$ cat config.mk
export PLATFORM = ihp-sg13g2
export DESIGN_NAME = regfile_wb_arbiter
export DESIGN_NICKNAME = d
export VERILOG_FILES = /design/src/rtl/regfile_wb_arbiter.sv
export SDC_FILE = /design/constraint.sdc
export NUM_CORES = 1
export LEC_CHECK = 0
export BUFFER_PORTS_ARGS = -buffer_cell sg13g2_buf_2
export CAP_MARGIN = 20
export CORE_MARGIN = 18
export CORE_UTILIZATION = 42
export CTS_CLUSTER_DIAMETER = 50
export CTS_CLUSTER_SIZE = 7
export DETAILED_ROUTE_END_ITERATION = 7
export PLACE_DENSITY = 0.67
export SLEW_MARGIN = 20
export SYNTH_ARGS = -nofsm -noshare
export SYNTH_HDL_FRONTEND = slang
export SYNTH_SLANG_ARGS = --single-unit
export TNS_END_PERCENT = 50
$ cat constraint.sdc
create_clock -name clk -period 2.65 [get_ports clk]
set_input_delay 0.53 -clock clk [delete_from_list [all_inputs] [get_ports clk]]
set_output_delay 0.53 -clock clk [all_outputs]
set_load 0.02 [all_outputs]
$ cat src/rtl/regfile_wb_arbiter.sv
// Round-robin arbiter that merges NREQ writeback sources onto the two regfile write ports.
// Optional stall counter enabled by defining WB_ARB_STALL_CNT_EN; otherwise stall_count reads 0.
module regfile_wb_arbiter #(
  parameter int NREQ = 3,
  parameter int AW   = 5,
  parameter int DW   = 32
) (
  input  logic              clk,
  input  logic              rst,
  input  logic [NREQ-1:0]   req_valid,
  input  logic [NREQ*AW-1:0] req_addr,
  input  logic [NREQ*DW-1:0] req_data,
  output logic [NREQ-1:0]   req_ready,
  output logic              we_1,
  output logic [AW-1:0]     writeaddr_1,
  output logic [DW-1:0]     writedata_1,
  output logic              we_2,
  output logic [AW-1:0]     writeaddr_2,
  output logic [DW-1:0]     writedata_2,
  output logic [31:0]       stall_count
);

  localparam int PW = (NREQ > 1) ? $clog2(NREQ) : 1;

  logic [AW-1:0] addr_a [NREQ];
  logic [DW-1:0] data_a [NREQ];
  logic [PW-1:0] rr_ptr;
  logic [PW-1:0] g1_idx, g2_idx, idx, last_idx, rr_next;
  logic          g1_found, g2_found;
  logic [PW:0]   sum;

  always_comb begin
    for (int i = 0; i < NREQ; i++) begin
      addr_a[i] = req_addr[i*AW +: AW];
      data_a[i] = req_data[i*DW +: DW];
    end
  end

  // Scan in rotating order from rr_ptr; a same-address follower of G1 is skipped,
  // but addr-0 writes never conflict because they are dropped anyway.
  always_comb begin
    g1_found = 1'b0;
    g2_found = 1'b0;
    g1_idx   = '0;
    g2_idx   = '0;
    sum      = '0;
    idx      = '0;
    for (int k = 0; k < NREQ; k++) begin
      sum = {1'b0, rr_ptr} + (PW+1)'(k);
      if (sum >= (PW+1)'(NREQ))
        sum = sum - (PW+1)'(NREQ);
      idx = sum[PW-1:0];
      if (!rst && req_valid[idx]) begin
        if (!g1_found) begin
          g1_found = 1'b1;
          g1_idx   = idx;
        end else if (!g2_found &&
                     ((addr_a[idx] != addr_a[g1_idx]) || (addr_a[idx] == '0))) begin
          g2_found = 1'b1;
          g2_idx   = idx;
        end
      end
    end
  end

  always_comb begin
    req_ready = '0;
    if (g1_found) req_ready[g1_idx] = 1'b1;
    if (g2_found) req_ready[g2_idx] = 1'b1;
  end

  always_comb begin
    last_idx = g2_found ? g2_idx : g1_idx;
    rr_next  = (last_idx == PW'(NREQ-1)) ? '0 : last_idx + 1'b1;
  end

  always_ff @(posedge clk) begin
    if (rst) begin
      we_1        <= 1'b0;
      writeaddr_1 <= '0;
      writedata_1 <= '0;
      we_2        <= 1'b0;
      writeaddr_2 <= '0;
      writedata_2 <= '0;
      rr_ptr      <= '0;
    end else begin
      we_1 <= g1_found && (addr_a[g1_idx] != '0);
      we_2 <= g2_found && (addr_a[g2_idx] != '0);
      if (g1_found) begin
        writeaddr_1 <= addr_a[g1_idx];
        writedata_1 <= data_a[g1_idx];
      end
      if (g2_found) begin
        writeaddr_2 <= addr_a[g2_idx];
        writedata_2 <= data_a[g2_idx];
      end
      if (g1_found)
        rr_ptr <= rr_next;
    end
  end

`ifdef WB_ARB_STALL_CNT_EN
  logic        stall_now;
  logic [31:0] stall_q;

  assign stall_now = |(req_valid & ~req_ready);

  always_ff @(posedge clk) begin
    if (rst)
      stall_q <= '0;
    else if (stall_now)
      stall_q <= stall_q + 32'd1;
  end

  assign stall_count = stall_q;
`else
  assign stall_count = '0;
`endif

endmodule
==> impl_metrics.ini, run 1 <==
[status]
status = complete, but fails checks
violations = fanout limit, setup timing

[synth]
synth_xor_area_share_pct = 0.863
muxShareOfSynthArea_pct = 15.4
synth_comb_area_leader = compound AO/OA/AOI/OAI gates
ys_seq_elements = 78
synth.distinct_cells = 39
postSynthCellCount = 858
syn_avg_cell_area_sq_um = 13.7
yosys_most_used_dff = dfrbpq_1
netlist_area_sq_mm = 0.0118
ys_seq_area_share_pct = 32.5
synth_simple_gate_area_share_pct = 16.3
synth_compound_area_share_pct = 19.8
yosysWarnings = 1

[setup_path]
crit_arrival_ps = 2180
startpoint = rr_ptr[1]$_SDFFE_PP0P_
rrSetupSlack_ps = 160
crit_type = flop to output pin
cp_max_fo = 8
critPathRequiredTime_ps = 2120
rr_worst_depth = 19
critPathCaptureType = output pin
timing.rr.start = rr_ptr[1]$_SDFFE_PP0P_
r2r_end = writedata_2[9]$_SDFFE_PP0P_
start_kind = flop

[global_routing]
grt_overflow = 0
grtUsageTotal_pct = 9.66
grt_max_degree = 17
grt_pass1_vias = 6777
antenna_found_initial = 0
grt_pass1_wl_microns = 46100

[clock_network]
insertion_delay_ps = 290
clkTransAtPathRegs_ps = 30
cts_buffers = 17
cts_tree = built
clkSinkCount = 78
htreeDepth = 4
clockRootBuffer = buf_8
clk_path_buf_depth = 2

[routing]
vias_per_cell = 5.53
drt_wl_total_microns = 30700
vias = 6642
ant_nets = 0
wl_per_cell_microns = 25.5
first_iter_violations = 329
drc = 0
drtPass1Iterations = 5

[floorplan]
rows = 44
tap_cells = 0
io-pin-count = 227
die_y_microns = 203
die_area_sq_mm = 0.0414
initial_core_util_pct = 42.4
dieWidth_microns = 203
core_area_sq_mm = 0.0278

[sta]
relSlewSlack_pct = 85.8
worst_clock_skew_ps = 7.09
drv_slew = 0
max_clock_freq_mhz = 369
drv_fanout = 1
finalHoldViolations = 0
min_period_ps = 2710
setup_viol = 3
final.setup.worst_slack_ps = -63.0
tightest_slew_ps = 357
rsz0062_at_grt = true
period_share_pct = 102

[hold_path]
min_path_cells = 2
hold_class = flop to flop
hp-start = writedata_2[24]$_SDFFE_PP0P_
min_to = writedata_2[24]$_SDFFE_PP0P_

[place]
dpl-instance-area_sq_mm = 0.0142
port_buffers = 194
gp_congestion = 0.591
dp_hpwl_microns = 25200

[cells_and_area]
drive_above_1_share_pct = 23.0
insertedDiodeCount = 0
post-route-util_pct = 55.0
nFillCells = 1640
final_cell_mix = buf_2, a21oi_1, inv_1
finalNetCount = 1317
area_delta_synth_final_pct = 29.7
fin_area_sq_mm = 0.0153
layout_commonest_cell = buf_2

[power_and_ir_drop]
max-vdd-ir-drop_mv = 8.29
p_per_area_mw_per_mm2 = 327
p_leak_nw = 865

[flow_run]
drv_cap = 0
==> where the power goes <==
group	internal [mW]	total, mW	switching (mW)
registers	1.88	1.96	0.0858
logic	0.787	1.74	0.948
clock network	0.904	1.30	0.394
==> layout make-up <==
class | instances | area (sq um) | share of cell area [%]
Multi-Input combinational cell | 551 | 6230 | 40.8
Sequential cell | 78 | 3820 | 25.0
Timing Repair Buffer | 333 | 3060 | 20.1
Tie cell | 110 | 798 | 5.23
Clock buffer | 17 | 749 | 4.91
Inverter | 110 | 601 | 3.93
Clock inverter | 2 | 10.9 | 0.0713
==> state kept, by name (all words and copies together), names as in the netlist <==
name	cells
we_1	1
writeaddr_1	5
rr_ptr	2
we_2	1
writeaddr_2	5
writedata_1	32
writedata_2	32
==> worst max-delay path, stage by stage, from the launching register on <==
cell and delay (ps):
dfrbpq_2 260, buf_8 120, buf_1 80, mux2_1 150, mux2_1 130, or4_1 200, a21o_1 120, nand4_1 50
o21ai_1 100, buf_2 120, nand2b_1 40, a21o_1 120, nand2_2 60, nor3_2 90, or2_1 140, buf_8 110
==> timing repair <==
item | CTS | global route
pin swaps | 7 | 9
setup endpoints to repair | 3 | 5
resized for setup | 20 | 6
hold buffers | 0 | 0
setup buffers | 9 | 9
==> cell families after synthesis <==
kind of cell    Yosys count
simple gates            226
mux                     100
flops                    78
xor+xnor                  7
other cells               2
compound gates          218
buf+inv                 227
==> synth_stat cells, types with 3 or more instances <==
library cell	count	share of area, %
o21ai_1	31	2.4
a21oi_1	113	8.7
nor2b_2	4	0.43
or2_1	9	0.69
buf_4	4	0.49
a21oi_2	4	0.49
xnor2_1	5	0.62
nand3b_1	3	0.32
mux2_1	100	15
nand4_1	5	0.46
dfrbpq_1	78	32
a221oi_1	47	5.8
nor2b_1	8	0.62
a21o_1	18	1.9
a22oi_1	5	0.46
nor3_1	6	0.46
buf_8	13	2.6
nand2b_1	11	0.85
buf_2	25	1.9
nor4_1	7	0.65
nand2_1	32	2.0
buf_1	74	4.6
nand3_1	13	1.0
nand2b_2	5	0.62
nor2_1	107	6.6
inv_1	109	5.0
and2_1	5	0.39
==> worst max path at each step <==
stage | cells after the start | end | slack (ps)
global route | 15 | req_ready[0] | -170
finish | 15 | req_ready[0] | -60
global placement | 14 | req_ready[0] | -30
detailed placement | 14 | req_ready[0] | -40
CTS | 14 | req_ready[0] | -30
floorplan | 15 | req_ready[0] | 80
==> metal layers <==
layer   wire [microns]  part of all wire (%)  global-route usage [%]
Metal4            1180                   3.8                   0.324
Metal5               8                 0.026                       0
Metal3           13000                    43                    14.9
Metal2           16400                    54                    24.6
==> per-stage QoR <==
stage          power (mW)  hold WS (ps)  std cells  worst slack, ps  setup TNS (ps)
6_report             5.00           303       1201            -63.0           -67.1
5_1_grt              5.23           318       1201             -174            -397
4_1_cts              4.99           304       1193            -28.5           -28.5
3_5_place_dp         3.63           296       1165            -37.1           -38.9
3_3_place_gp         3.61           287       1165            -33.4           -33.4
2_1_floorplan        3.12           338        966             76.7               0
No activity file was read; power rests on OpenSTA's default activity.
==> run 2, diff against run 1 <==
Settings changed: PLACE_DENSITY 0.67 to 0.69.
==> run 2 against run 1 <==
The flow still finishes with violations (fanout limit, setup timing). Sequential cell count is the same. Routed wire length rose by 1.3%. Clock skew fell by 0.88 ps. Sequential power hardly changed. Worst hold slack got worse by 3.2 ps. Clock power about the same. Cell count is 1.5% higher. Power down 0.27%. Register-to-register slack lost 110 ps. Critical path depth shrank 1.
==> impl_metrics.ini, run 2 (synthesis gave the netlist of run 1 again) <==
[status]
status = complete, but fails checks
violations = fanout limit, setup timing

[sta]
min_period_ps = 2800
period_share_pct = 106
setup_viol = 3
max_clock_freq_mhz = 357
relSlewSlack_pct = 86.4
tightest_slew_ps = 342
setup_tns_ps = -311
drv_slew = 0
finalHoldViolations = 0
holdWs_ps = 300
final.setup.worst_slack_ps = -150
rsz0062_at_grt = true
drv_fanout = 1
worst_clock_skew_ps = 6.21

[routing]
drc = 0
wl_per_cell_microns = 25.5
first_iter_violations = 308
vias = 6726
vias_per_cell = 5.52
ant_nets = 0
drtPass1Iterations = 5
drt_wl_total_microns = 31100

[cells_and_area]
nFillCells = 1680
regArea_sq_mm = 0.00382
area_delta_synth_final_pct = 29.8
largestRegisters = writedata_1: 32 flops, writedata_2: 32 flops
fin_area_sq_mm = 0.0153
layout_commonest_cell = buf_2
drive_above_1_share_pct = 22.1
insertedDiodeCount = 0
multiInputGateArea_sq_mm = 0.00617
final_cell_mix = buf_2, buf_1, a21oi_1
finalNetCount = 1335
post-route-util_pct = 55.0

[place]
gp_congestion = 0.584
dp_hpwl_microns = 26000
dpl-instance-area_sq_mm = 0.0143
port_buffers = 194

[setup_path]
crit_type = flop to output pin
critPathCaptureType = output pin
critPathRequiredTime_ps = 2120
cp_max_fo = 8
crit_arrival_ps = 2270
start_kind = flop

[clock_network]
clk_path_buf_depth = 2
cts_buffers = 17
clkTransAtPathRegs_ps = 30
clockRootBuffer = buf_8
cts-hold-fix-buffers = 0
htreeDepth = 4
insertion_delay_ps = 300
clkSinkCount = 78
cts_tree = built

[hold_path]
hold_class = flop to flop

[global_routing]
grt_pass1_vias = 6989
grt_overflow = 0
grt_max_degree = 17
antenna_found_initial = 0
grtUsageTotal_pct = 9.93
grt_pass1_wl_microns = 47200

[power_and_ir_drop]
p_per_area_mw_per_mm2 = 326
max-vdd-ir-drop_mv = 5.76
p_leak_nw = 854

[floorplan]
core_area_sq_mm = 0.0278
tap_cells = 0
die_area_sq_mm = 0.0414
io-pin-count = 227
initial_core_util_pct = 42.4
dieWidth_microns = 203
rows = 44
die_y_microns = 203

[flow_run]
drv_cap = 0
==> run 2: cell count changes in the layout (fill, tap and decap cells not counted), sizes merged <==
cell	previous run	this run
buf	350	368
==> run 2: repair_timing <==
item,in CTS,in global routing
resized for setup,13,4
setup buffers,6,8
endpoints found under the setup margin,3,23
pin swaps,6,8
==> run 2: worst paths after layout <==
kind	cells after the start	end	from	slack, ps
setup / recovery	14	req_ready[0]	rr_ptr[1]$_SDFFE_PP0P_	-150
hold / removal	2	writedata_1[26]$_SDFFE_PP0P_	writedata_1[26]$_SDFFE_PP0P_	300
setup reg to reg	17	writedata_2[9]$_SDFFE_PP0P_	rr_ptr[1]$_SDFFE_PP0P_	50
hold reg to reg	2	writedata_1[26]$_SDFFE_PP0P_	writedata_1[26]$_SDFFE_PP0P_	300
==> run 2: critical path: stages, from the launching register on <==
cell and delay (ps):
dfrbpq_2 260, buf_8 120, mux2_1 170, mux2_1 160
xnor2_1 90, a21o_1 130, nand4_1 120, o21ai_1 180
buf_1 120, nand3_1 90, o21ai_1 130, buf_2 120
nor3_2 40, or2_1 150, buf_8 100
==> run 2: metrics by stage <==
stage                     cells  setup slack, ps  total power, mW
after floorplan             966             76.7             3.12
after global placement     1188            -58.9             3.60
after detailed placement   1188            -76.3             3.62
after CTS                  1213             -126             4.98
after global routing       1219             -292             5.23
final                      1219             -150             4.98
==> run 2: final cells by class <==
cell class | count | share of cell area [%]
clock buffers | 17 | 4.90
tie cells | 110 | 5.22
multi-input cells | 551 | 40.4
inverters | 110 | 3.93
repair buffers | 351 | 20.4
flip-flops and latches | 78 | 25.0
clock inverters | 2 | 0.0712
==> run 2: report_power, final <==
group          switching [mW]  internal, mW
sequential             0.0840          1.88
clock                   0.394         0.904
combinational           0.952         0.771
total                    1.43          3.55
==> run 2: layer usage <==
metal   up-vias  wire, microns  track usage, %
Metal5        -             20               0
Metal4        6           1310           0.237
Metal3      202          13500            15.5
Metal2     2990          16200            25.1
Metal1     3528              -               -
